==> config.mk <==
export PLATFORM = asap7
export DESIGN_NAME = cpu_fetch
export DESIGN_NICKNAME = d
export VERILOG_FILES = /design/src/rtl/cpu_fetch.sv
export SDC_FILE = /design/constraint.sdc
export NUM_CORES = 1
export LEC_CHECK = 0
export BUFFER_PORTS_ARGS = -buffer_cell BUFx2_ASAP7_75t_R
export CELL_PAD_IN_SITES_DETAIL_PLACEMENT = 1
export CELL_PAD_IN_SITES_GLOBAL_PLACEMENT = 1
export CORE_AREA = 1.2 1.2 11.6 11.8
export CORNER = BC
export DETAILED_ROUTE_END_ITERATION = 6
export DIE_AREA = 0 0 12.8 13
export HOLD_SLACK_MARGIN = 5.0
export PLACE_DENSITY = 0.87
export SLEW_MARGIN = 20
export SYNTH_ARGS = -nofsm -noshare
export SYNTH_HDL_FRONTEND = slang
export SYNTH_SLANG_ARGS = --single-unit
==> constraint.sdc <==
# times in ps, capacitances in fF
create_clock -name clk -period 230 [get_ports clk]
set_input_delay 23 -clock clk [delete_from_list [all_inputs] [get_ports clk]]
set_output_delay 23 -clock clk [all_outputs]
set_load 5 [all_outputs]
==> src/rtl/cpu_fetch.sv <==
// Instruction fetch: reset vector, opcode and operand bytes.
// Hands a complete instruction to execute over valid/ready.
module cpu_fetch #(
  parameter logic [15:0] RESET_VEC = 16'hFFFC
) (
  input  logic        clk,
  input  logic        rst,
  output logic [15:0] mem_addr,
  output logic        mem_rd,
  input  logic        mem_rdy,
  input  logic [7:0]  mem_data,
  output logic [7:0]  IR,
  input  logic [4:0]  adr_mode,
  output logic [7:0]  op_lo,
  output logic [7:0]  op_hi,
  output logic [15:0] pc_next,
  output logic        instr_valid,
  input  logic        instr_ready,
  output logic        illegal,
  input  logic        pc_load,
  input  logic [15:0] pc_load_val
);

  localparam logic [4:0] ADR_IMM       = 5'd2;
  localparam logic [4:0] ADR_ZPG       = 5'd3;
  localparam logic [4:0] ADR_ZPG_RMW   = 5'd4;
  localparam logic [4:0] ADR_ZPG_X_Y   = 5'd5;
  localparam logic [4:0] ADR_ZPG_X_RMW = 5'd6;
  localparam logic [4:0] ADR_ZPG_IND_Y = 5'd7;
  localparam logic [4:0] ADR_ABS_X_IND = 5'd8;
  localparam logic [4:0] ADR_REL       = 5'd9;
  localparam logic [4:0] ADR_STACK_BRK = 5'd10;
  localparam logic [4:0] ADR_ABS       = 5'd11;
  localparam logic [4:0] ADR_ABS_RMW   = 5'd12;
  localparam logic [4:0] ADR_ABS_X_Y   = 5'd13;
  localparam logic [4:0] ADR_ABS_X_RMW = 5'd14;
  localparam logic [4:0] ADR_ABS_JSR   = 5'd15;
  localparam logic [4:0] ADR_ABS_JMP   = 5'd16;
  localparam logic [4:0] ADR_ABS_IND   = 5'd17;
  localparam logic [4:0] ADR_INVAL     = 5'd31;

  typedef enum logic [2:0] {
    VEC_LO, VEC_HI, OPC, LEN, OPR2, HOLD
  } state_t;

  state_t      state, state_n;
  logic [15:0] pc;
  logic [1:0]  n;
  logic        rd;
  logic        redirect;
  logic        ld_vlo, ld_vhi, ld_ir;
  logic        ld_lo, ld_hi, inc;

  always_comb begin
    case (adr_mode)
      ADR_ABS, ADR_ABS_RMW, ADR_ABS_X_Y,
      ADR_ABS_X_RMW, ADR_ABS_JSR,
      ADR_ABS_JMP, ADR_ABS_IND: n = 2'd2;
      ADR_IMM, ADR_ZPG, ADR_ZPG_RMW,
      ADR_ZPG_X_Y, ADR_ZPG_X_RMW,
      ADR_ZPG_IND_Y, ADR_ABS_X_IND,
      ADR_REL, ADR_STACK_BRK: n = 2'd1;
      default: n = 2'd0;
    endcase
  end

  assign redirect = pc_load &&
    (state != VEC_LO) && (state != VEC_HI);

  always_comb begin
    state_n  = state;
    rd       = 1'b0;
    mem_addr = pc;
    ld_vlo   = 1'b0;
    ld_vhi   = 1'b0;
    ld_ir    = 1'b0;
    ld_lo    = 1'b0;
    ld_hi    = 1'b0;
    inc      = 1'b0;
    unique case (state)
      VEC_LO: begin
        rd       = 1'b1;
        mem_addr = RESET_VEC;
        if (mem_rdy) begin
          ld_vlo  = 1'b1;
          state_n = VEC_HI;
        end
      end
      VEC_HI: begin
        rd       = 1'b1;
        mem_addr = RESET_VEC + 16'd1;
        if (mem_rdy) begin
          ld_vhi  = 1'b1;
          state_n = OPC;
        end
      end
      OPC: begin
        rd = 1'b1;
        if (mem_rdy) begin
          ld_ir   = 1'b1;
          inc     = 1'b1;
          state_n = LEN;
        end
      end
      LEN: begin
        if (n == 2'd0) begin
          state_n = HOLD;
        end else begin
          rd = 1'b1;
          if (mem_rdy) begin
            ld_lo   = 1'b1;
            inc     = 1'b1;
            state_n = (n == 2'd1) ? HOLD : OPR2;
          end
        end
      end
      OPR2: begin
        rd = 1'b1;
        if (mem_rdy) begin
          ld_hi   = 1'b1;
          inc     = 1'b1;
          state_n = HOLD;
        end
      end
      HOLD: begin
        if (instr_ready) state_n = OPC;
      end
      default: state_n = VEC_LO;
    endcase
    // Redirect discards whatever byte is arriving this cycle.
    if (redirect) begin
      state_n = OPC;
      ld_ir   = 1'b0;
      ld_lo   = 1'b0;
      ld_hi   = 1'b0;
      inc     = 1'b0;
    end
  end

  always_ff @(posedge clk or posedge rst) begin
    if (rst) state <= VEC_LO;
    else     state <= state_n;
  end

  always_ff @(posedge clk or posedge rst) begin
    if (rst) begin
      pc    <= 16'h0000;
      IR    <= 8'hEA;
      op_lo <= 8'h00;
      op_hi <= 8'h00;
    end else begin
      if (ld_vlo)        pc[7:0]  <= mem_data;
      else if (ld_vhi)   pc[15:8] <= mem_data;
      else if (redirect) pc <= pc_load_val;
      else if (inc)      pc <= pc + 16'd1;
      if (ld_ir) begin
        IR    <= mem_data;
        op_lo <= 8'h00;
        op_hi <= 8'h00;
      end
      if (ld_lo) op_lo <= mem_data;
      if (ld_hi) op_hi <= mem_data;
    end
  end

  assign mem_rd      = rd & ~rst;
  assign pc_next     = pc;
  assign instr_valid = (state == HOLD);
  assign illegal     = instr_valid &&
    (adr_mode == ADR_INVAL);

endmodule

# Yosys cells after proc, flatten, opt, wreduce, memory -nomap -nowiden
# Memories as Yosys holds them, arrays and structs flattened.
# Cells that the tools add are included.
# Widths: inputs -> output; s select.
[classes]
addsub = 1
multipliers = 0
div = 0
order_cmp = 0
n_eq_ne = 15
shift = 0
n_mux = 33
n_bitwise = 3
reduce_logical = 15
[op_table]
columns = ["op", "count"]
rows = [
  ["$mux 8", 6],
  ["$mux 16", 2],
  ["$pmux 16 s2", 1],
  ["$mux 3", 8],
  ["$pmux 3 s6", 1],
  ["$add 16x1->16 const B", 1],
  ["$mux 1", 13],
  ["$ne 3x3->1 const B", 4],
  ["$reduce_bool 3->1", 3],
  ["$eq 3x2->1 const B", 2],
  ["$eq 3x3->1 const B", 2],
  ["$ne 3x1->1 const B", 2],
  ["$reduce_and 6->1", 1],
  ["$eq 5x5->1 const B", 1],
  ["$ne 4x4->1 const B", 1],
  ["$pmux 1 s2", 2],
  ["$reduce_and 2->1", 2],
  ["$reduce_bool 2->1", 2],
  ["$reduce_or 4->1", 1],
  ["$eq 3x1->1 const B", 1],
  ["$logic_and 1x1->1", 3],
  ["$logic_not 3->1", 1],
  ["$eq 2x1->1 const B", 1],
  ["$logic_not 2->1", 1],
  ["other kinds (4)", 5],
]
[word_totals]
reg_bits = 43
latch_bits = 0
ram_bits = 0
rom_bits = 64
inputBits = 34
out_inout_bits = 59
elab_cells = 74
memories = 1
[mem_list]
columns = ["memory", "words", "width", "read_ports", "rd_ports_with_merged_regs", "wr", "line", "rtl"]
rows = [
  ["(no name shown)", 32, 2, 1, 0, 0, "55", "case (adr_mode)"],
]

# Logic depth before layout (Yosys ltp)
# Gate-level depths: netlist of run 1.
# An unclocked memory read counts as a cell.
[depth]
ltp_word = 9
mapped_depth = 7
depth_no_buf = 5

# Least setup slack after synthesis of run 1
# Ideal clock, no wire load.
[synth_path]
path_type = "reg2reg"
startpoint = "register pc[2], in the netlist pc_next[2]"
endpoint = "register pc[15], in the netlist pc_next[15]"
setup_ps = 5.9
t_arrival_ps = 209.1
required_time_ps = 224.1
path_slack_ps = 14.9
stages_incl_launch_ff = 7
n_path_buf = 1
period_less_slack_ps = 215.1
path_cell_list = "DFFASRHQNx1 OR4x1 BUFx6f OR3x2 OR5x1 AO31x2 AO33x2"
[synth_between]
elab_chain_len = 4
[synth_lines]
columns = ["element", "line", "rtl"]
rows = [
  ["start, declared", "47", "logic [15:0] pc;"],
  ["start signal, assigned", "152", "if (ld_vlo) pc[7:0] <= mem_data;"],
  ["start signal, assigned", "154", "else if (redirect) pc <= pc_load_val;"],
  ["start signal, assigned", "155", "else if (inc) pc <= pc + 16'd1;"],
  ["$add 16x1->16", "155", ""],
  ["$mux 16", "155", ""],
  ["$mux 16", "154", ""],
  ["$mux 8", "153", "else if (ld_vhi) pc[15:8] <= mem_data;"],
]
# Every way passes these cells. The select of a mux whose other input is x is not followed.
# A chain may end at the register's enable or synchronous reset.

# Worst setup path after layout of run 1
[layout_path]
startpoint = "register state[1]"
endpoint = "register pc[15], in the netlist pc_next[15]"
[layout_between]
elab_chain_len = 6
word_cells_on_any_way = 19
cone_classes = "eq/ne (5); mux (6); bitwise (1); reduce/logical (7)"
[layout_lines]
columns = ["element", "line", "rtl"]
rows = [
  ["start, declared", "46", "state_t state, state_n;"],
  ["start signal, assigned", "142", "else state <= state_n;"],
  ["$eq 3x3->1, or another cell as far along", "80", "unique case (state)"],
  ["$reduce_or 2->1 (no line) / $logic_and 1x1->1 (equally long branches)", "--", ""],
  ["$pmux 1 s2 / $logic_and 1x1->1 (equally long branches)", "80, 68", ""],
  ["$mux 1", "131", "if (redirect) begin"],
  ["$reduce_bool 3->1 (no line)", "--", ""],
  ["$reduce_and 2->1 (no line)", "--", ""],
  ["end signal, assigned", "153", ""],
  ["end signal, assigned", "154", ""],
  ["end signal, assigned", "155", ""],
]
# Several ways; a longest one is shown, not always the timed one.

==> flow_summary.json, run 1 <==
{
  "fin_nets": 520,
  "reg2reg_depth": 5,
  "core_region_area_um2": 106,
  "grt_max_degree": 25,
  "drt_wl_total_um": 1240,
  "max-cap-violations": 0,
  "fin_crit_sh": 0.955,
  "track_usage": 0.0897,
  "cts.htree.levels": 2,
  "hp-class": "in -> async",
  "clkTransAtPathRegs_ps": 34,
  "num_antenna_cells": 0,
  "finalWorstSetupSlack_ps": 10.3,
  "gp_congestion": 0.576,
  "total_power_w": 0.00243,
  "leakage_nw": 28.5,
  "place_area_um2": 54.8,
  "syn-cell-area_um2": 43.9,
  "cts_root_buffer": "BUFx2",
  "die-area_um2": 166,
  "clock_latency_ps": 42,
  "drc": 0,
  "setup_violations": 0,
  "cp-end-kind": "register",
  "cts_tree": "done",
  "port_buffers": 92,
  "via_per_inst": 6.93,
  "m4_length_um": 140,
  "wl_per_cell_um": 2.21,
  "die_h_um": 13,
  "fillerInstances": 790,
  "drtPass1Iterations": 4,
  "netlist_instances": 330,
  "required_ps": 258,
  "area_growth_pct": 29.4,
  "drt_iter0_markers": 75,
  "stdcell_area_um2": 56.7,
  "synth_cell_type_count": 41,
  "arrival_ps": 248,
  "worstSetupPathType": "reg -> reg",
  "p_per_area_nw_per_um2": 42800,
  "drive_gt1_frac": 0.407,
  "synth-seq-cells": 43,
  "grt_pass1_vias": 3735,
  "synth-main-ff-cell": "DFFASRHQNx1",
  "cts_buffer_depth": 2,
  "peakVddDrop_mv": 14.0,
  "r2r-start": "state[1]",
  "chipWidth_um": 12.8,
  "postRouteAntennaNets": 0,
  "vias": 3903,
  "final.setup.tns_ps": 0,
  "m3RoutedLength_um": 628,
  "hold_viol_final": 0,
  "startpoint_type": "register",
  "r2r_end": "pc_next[15]",
  "routedLengthm2_um": 427,
  "grt_first_pass_wirelength_um": 1930,
  "reg2reg_slack_ps": 10,
  "crit_fanout": 11,
  "rsz0062_at_grt": "no",
  "initial_core_util": 0.414,
  "crit_start": "state[1]",
  "ys_seq_area_frac": 0.372,
  "worstMarginPinSlew_ps": 128,
  "clock-sinks": 43,
  "regArea_um2": 16.3,
  "status": "completed",
  "fin_crit_ps": 220,
  "synth-async-reset-ratio": 1.00,
  "dp_slack_ps": 23.2,
  "crit_end": "pc_next[15]",
  "pin_count": 93,
  "ys_warn_count": 1,
  "worst_clock_skew_ps": 4.67,
  "maxSlewHeadroom": 0.600,
  "syn_avg_cell_area_um2": 0.133,
  "hpwlAfterDp_um": 964,
  "fmax_ghz": 4.55,
  "cts_buffers": 5,
  "multi_input_area_um2": 22.9,
  "rows": 38,
  "slew_violations": 0,
  "gr-total-overflow": 0
}
-- final cells by class --
cell class / instances / share of cell area
Multi-Input combinational cell: 205 / 0.403
Sequential cell: 43 / 0.287
Timing Repair Buffer: 133 / 0.179
Inverter: 55 / 0.0427
Tap cell: 76 / 0.0391
Tie cell: 43 / 0.0332
Clock inverter: 3 / 0.00848
Clock buffer: 5 / 0.00643
-- stage by stage --
| stage | std cells | util | hold slack [ps] |
|---|---|---|---|
| after floorplan | 372 | - | 25.9 |
| after global placement | 541 | 0.517 | 42.5 |
| after detailed placement | 541 | 0.517 | 42.9 |
| after CTS | 561 | 0.534 | 5.64 |
| after global routing | 563 | 0.536 | 5.46 |
| final | 563 | 0.536 | 5.62 |
-- worst max-delay path, stage by stage (launching register included) --
cell and delay [ps]:
DFFASRHQNx1 58, BUFx3 20, OR4x2 31, OA211x2 43, NAND2x1 24, AO33x2 26
-- state kept, by name, indices dropped and copies added (netlist names) --
register	count
pc_next	16
IR	8
state	3
op_hi	8
op_lo	8
-- per-layer routing --
layer	GRT usage	vias to the layer above	share of wire
M3	0.189	305	0.51
M7	0	-	0
M6	0	0	0
M2	0.201	2127	0.34
M5	0.0232	0	0.038
M1	-	1415	-
M4	0.0214	56	0.11
-- cells in the final DEF (no fill, tap or decap), drive strengths merged, types with 6 or more instances in the layout --
cell type  count
OAI21          6
AND3          17
AO22           9
OA21          12
NOR2           6
DFFASRHQN     43
NAND2         31
OAI22          8
OR3            8
XNOR2          8
OA211          6
TIEHI         43
OR4            8
AO32          12
AND2           8
BUF          138
AOI21          9
INV           57
AO21          26
-- power by group --
| group | internal [W] | switching, W |
|---|---|---|
| logic | 0.000735 | 0.00101 |
| registers | 0.000452 | 0.0000857 |
| clock network | 0.0000401 | 0.000105 |
-- cells by family after synthesis --
family                 after synthesis  share of synthesized area
AND/OR/NAND/NOR                     91                      0.196
other                                1                   0.000997
buffers and inverters               81                      0.105
AO/OA/AOI/OAI                      105                      0.293
XOR/XNOR                             9                     0.0329
flip-flops                          43                      0.372
-- cell usage after synthesis, types with 4 or more instances --
master        n  area, um2
INVx1        55       2.41
DFFASRHQNx1  43       16.3
NAND2x1      30       2.62
AO21x1       26       2.27
BUFx2        18       1.31
AND3x1       17       1.49
AO32x1       12       1.40
OA21x2       12       1.22
AO22x1        9       1.18
AOI21x1       9       1.05
OAI22x1       8       1.17
XNOR2x2       8       1.28
AND2x2        7      0.612
NOR2x1        6      0.525
OA211x2       6      0.700
OAI21x1       6      0.700
AO221x1       4      0.583
AOI211x1      4      0.700
BUFx3         4      0.350
OR2x2         4      0.350
OR3x1         4      0.350
OR4x1         4      0.408
OR4x2         4      0.467
-- how the worst min path moves through the flow --
stage	end	cells past startpoint	startpoint
2_1_floorplan	op_lo[0]	1	mem_data[0]
3_3_place_gp	pc_next[9]	3	pc_load_val[9]
3_5_place_dp	pc_next[9]	3	pc_load_val[9]
4_1_cts	pc_next[11]	4	pc_load_val[11]
5_1_grt	pc_next[11]	4	pc_load_val[11]
6_report	state[1]	2	rst
-- repair_timing --
action,CTS,global route
hold buffers,12,0
endpoints found under the hold margin,28,0
gates resized for setup,0,2
setup endpoints to repair,0,9
setup buffers,0,2
(Power assumes the default switching activity.)
==> inputs of run 2 (changes only) <==
- clock period: 230 -> 240 ps (I/O delays scaled with it)
==> flow_summary.json, run 2 (synthesis results as in run 1) <==
{
  "hold_viol_final": 0,
  "startpoint_type": "register",
  "hpwlAfterDp_um": 946,
  "clock-sinks": 43,
  "clock_latency_ps": 43,
  "hold_ws_ps": 4.82,
  "drive_gt1_frac": 0.402,
  "rsz0062_at_grt": "no",
  "grt_max_degree": 25,
  "vias": 3849,
  "num_antenna_cells": 0,
  "rows": 38,
  "maxSlewHeadroom": 0.601,
  "largest_reg_flops": 16,
  "post_cts_resized": 0,
  "drt_wl_total_um": 1230,
  "pin_count": 93,
  "die_h_um": 13,
  "m3RoutedLength_um": 639,
  "peakVddDrop_mv": 13.1,
  "layout_common_cells": "BUFx2, INVx1, DFFASRHQNx1, TIEHIx1, NAND2x1",
  "slew_violations": 0,
  "wl_per_cell_um": 2.20,
  "leakage_nw": 28.2,
  "postRouteAntennaNets": 0,
  "postCtsSetupRepairBufs": 0,
  "area_growth_pct": 28.4,
  "cp-end-kind": "primary output",
  "critical-path-slowest-cell": "DFFASRHQNx1",
  "track_usage": 0.0897,
  "worstSetupPathType": "reg -> out",
  "final.setup.tns_ps": 0,
  "cts_buffers": 5,
  "fin_crit_ps": 232,
  "stdcell_area_um2": 56.3,
  "required_ps": 216,
  "crit_fanout": 7,
  "critical-path-max-stage-delay_ps": 62,
  "place_area_um2": 54.6,
  "drt_iter0_markers": 93,
  "total_power_w": 0.00230,
  "setup_violations": 0,
  "hp-class": "in -> reg",
  "cts_buffer_depth": 2,
  "gr-total-overflow": 0,
  "max-cap-violations": 0,
  "final_util": 0.532,
  "m4_length_um": 128,
  "die-area_um2": 166,
  "final_common_cell": "BUFx2",
  "critPathMostFrequentCell": "AND3x1",
  "fmax_ghz": 4.31,
  "p_per_area_nw_per_um2": 40900,
  "cts_tree": "done",
  "cts.htree.levels": 2,
  "initial_core_util": 0.414,
  "grt_first_pass_wirelength_um": 1920,
  "reg2reg_depth": 5,
  "gp_congestion": 0.562,
  "fin_crit_sh": 0.967,
  "cts_root_buffer": "BUFx2",
  "fillerInstances": 788,
  "routedLengthm2_um": 420,
  "chipWidth_um": 12.8,
  "drc": 0,
  "drtPass1Iterations": 4,
  "port_buffers": 92,
  "path_cells": "BUFx3, INVx1, AND3x1, AND3x1, BUFx2",
  "core_region_area_um2": 106,
  "clkTransAtPathRegs_ps": 35,
  "arrival_ps": 208,
  "fin_nets": 518,
  "via_per_inst": 6.86,
  "ctsHoldBuffers": 10,
  "grt_pass1_vias": 3694,
  "worstMarginPinSlew_ps": 128,
  "status": "completed",
  "hold_depth": 4,
  "worst_clock_skew_ps": 4.98
}
[run 2: changes by cell type in the layout (fill, tap and decap cells not counted)]
cell and delta:
BUFx3 -4, BUFx2 +2, INVx5 +2, CKINVDCx5p33 -1, INVx1 +1, INVx2 -1
INVx4 -1
[run 2: final timing paths]
check / slack [ps] / start / to
setup reg to reg: 15 / state[2] / pc_next[15]
hold reg to reg: 47 / pc_next[10] / pc_next[10]
max in group asynchronous: 151 / rst / pc_next[12]
hold / removal: 5 / pc_load_val[11] / pc_next[11]
setup / recovery: 8 / state[2] / illegal
min in group asynchronous: 17 / rst / state[2]
[run 2: power breakdown]
| part | total (W) | leakage, nW | internal (W) | switching, W |
|---|---|---|---|---|
| Combinational | 0.00164 | 22.9 | 0.000688 | 0.000951 |
| Clock | 0.000142 | 0.429 | 0.0000389 | 0.000103 |
| Sequential | 0.000524 | 4.83 | 0.000433 | 0.0000907 |
| Total | 0.00230 | 28.2 | 0.00116 | 0.00114 |
[run 2: area by class of cell]
type                       instances  area [um2]  share of cell area
clock buffer                       5       0.365             0.00647
clock inverter                     3       0.277             0.00492
inverter                          55        2.41              0.0427
multi-input combinational        205        22.9               0.407
sequential                        43        16.3               0.289
tap                               76        2.22              0.0394
tie                               43        1.88              0.0334
timing repair buffer             131        9.97               0.177
[run 2: per-stage QoR]
stage | std cells | setup slack [ps]
final | 561 | 7.82
after global routing | 561 | 2.49
after CTS | 557 | 8.49
after detailed placement | 539 | 24.9
after global placement | 539 | 29.2
after floorplan | 372 | 24.9
[run 2: worst max-delay path, delay by kind of cell (launching register included)]
kind                   cells  cell delay, ps
DFF                        1              62
buffers and inverters      3              61
and+or+nand+nor            2              40
[run 2: layer usage]
layer	vias to the layer above	part of all wire	track usage
M7	-	0	0
M6	0	0	0
M5	0	0.037	0.0254
M4	58	0.10	0.0255
M3	284	0.52	0.188
M2	2096	0.34	0.196
M1	1411	-	-
==> inputs of run 3 (changes only) <==
- CORE_AREA: 1.2 1.2 11.6 11.8 -> 1.5 1.5 11.5 11.7
- DIE_AREA: 0 0 12.8 13 -> 0 0 13 13.2
- PLACE_DENSITY: 0.87 -> 0.92
- RECOVER_POWER: default -> 100
- clock period: 240 -> 280 ps (I/O delays scaled with it)
==> flow_summary.json, run 3 (synthesis results as in run 1) <==
{
  "gr-total-overflow": 0,
  "cts_buffers": 5,
  "cts_root_buffer": "BUFx2",
  "via_per_inst": 7.07,
  "rows": 37,
  "dp_slack_ps": 32.6,
  "cts_tree": "done",
  "drt_iter0_markers": 73,
  "area_growth_pct": 24.4,
  "startpoint_type": "register",
  "fin_nets": 500,
  "arrival_ps": 228,
  "largest_reg_flops": 16,
  "wl_per_cell_um": 2.27,
  "initial_core_util": 0.442,
  "maxSlewHeadroom": 0.707,
  "clock_latency_ps": 42,
  "slew_violations": 0,
  "cp-end-kind": "primary output",
  "worstSetupPathType": "reg -> out",
  "max-cap-violations": 0,
  "required_ps": 252,
  "postRouteAntennaNets": 0,
  "hp-class": "in -> reg",
  "pin_count": 93,
  "track_usage": 0.0871,
  "fmax_ghz": 3.90,
  "hold_viol_final": 0,
  "setup_violations": 0,
  "drtPass1Iterations": 4,
  "place_area_um2": 53.3,
  "worst_clock_skew_ps": 4.21,
  "clock-sinks": 43,
  "grt_first_pass_wirelength_um": 1940,
  "drc": 0,
  "layout_common_cells": "BUFx2, INVx1, DFFASRHQNx1, TIEHIx1, NAND2x1",
  "grt_pass1_vias": 3649,
  "fin_crit_ps": 256,
  "peakVddDrop_mv": 9.58,
  "stdcell_area_um2": 54.5,
  "total_power_w": 0.00192,
  "post_cts_resized": 0,
  "finalWorstSetupSlack_ps": 23.8,
  "vias": 3823,
  "port_buffers": 92,
  "chipWidth_um": 13,
  "drt_wl_total_um": 1230,
  "status": "completed",
  "final_common_cell": "BUFx2",
  "hpwlAfterDp_um": 928,
  "p_per_area_nw_per_um2": 35100,
  "hold_ws_ps": 9.97,
  "die_h_um": 13.2,
  "die-area_um2": 172,
  "drive_gt1_frac": 0.377,
  "fin_crit_sh": 0.915,
  "gp_congestion": 0.571,
  "core_region_area_um2": 99.3,
  "rsz0062_at_grt": "no",
  "cts.htree.levels": 2,
  "clkTransAtPathRegs_ps": 32,
  "final.setup.tns_ps": 0,
  "num_antenna_cells": 0,
  "worstMarginPinSlew_ps": 93.9,
  "leakage_nw": 26.7,
  "reg2reg_slack_ps": 25,
  "grt_max_degree": 28,
  "cts_buffer_depth": 2,
  "crit_fanout": 25
}
## run 3: changes by cell type in the layout (fill, tap and decap cells not counted), sizes merged
cell / delta
BUF: -18
## run 3: timing repair
item                                   4_1_cts  5_1_grt
setup buffers                                0        0
hold buffers                                10        0
endpoints found under the hold margin       39        0
## run 3: final timing paths
check                                 from     endpoint  cells past startpoint
setup / recovery                  state[1]  mem_addr[0]                      4
hold / removal             pc_load_val[14]  pc_next[14]                      4
setup reg to reg                  state[1]   pc_next[6]                      5
hold reg to reg                 pc_next[3]   pc_next[3]                      1
max in group asynchronous              rst        IR[3]                      4
min in group asynchronous              rst   pc_next[5]                      4
## run 3: layer usage
metal | up-vias | global-route usage | wire [um]
M7 | - | 0 | 0
M6 | 0 | 0 | 0
M5 | 0 | 0.0271 | 51
M4 | 58 | 0.0268 | 149
M3 | 317 | 0.176 | 619
M2 | 2073 | 0.194 | 406
M1 | 1375 | - | -
## run 3: stage by stage
stage                     utilization  std cells
after floorplan                     -        372
after global placement          0.537        523
after detailed placement        0.537        523
after CTS                       0.551        541
after global routing            0.550        541
final                           0.550        541
## run 3: power breakdown
part / internal (W) / switching (W)
registers: 0.000371 / 0.000123
logic: 0.000543 / 0.000761
clock network: 0.0000332 / 0.0000852
total: 0.000947 / 0.000970
## run 3: area by class of cell
cell class              count  area, um2
repair buffers            113       8.33
clock buffers               5      0.365
tie cells                  43       1.88
well taps                  74       2.16
flip-flops and latches     43       16.3
fillers                   737       44.7
inverters                  55       2.41
clock inverters             3      0.277
multi-input cells         205       22.8
## run 3: critical path, stage by stage, from the launching register on
cell         delay [ps]
DFFASRHQNx1          75
NAND2x1              26
BUFx3                37
OA21x2               24
BUFx2                19
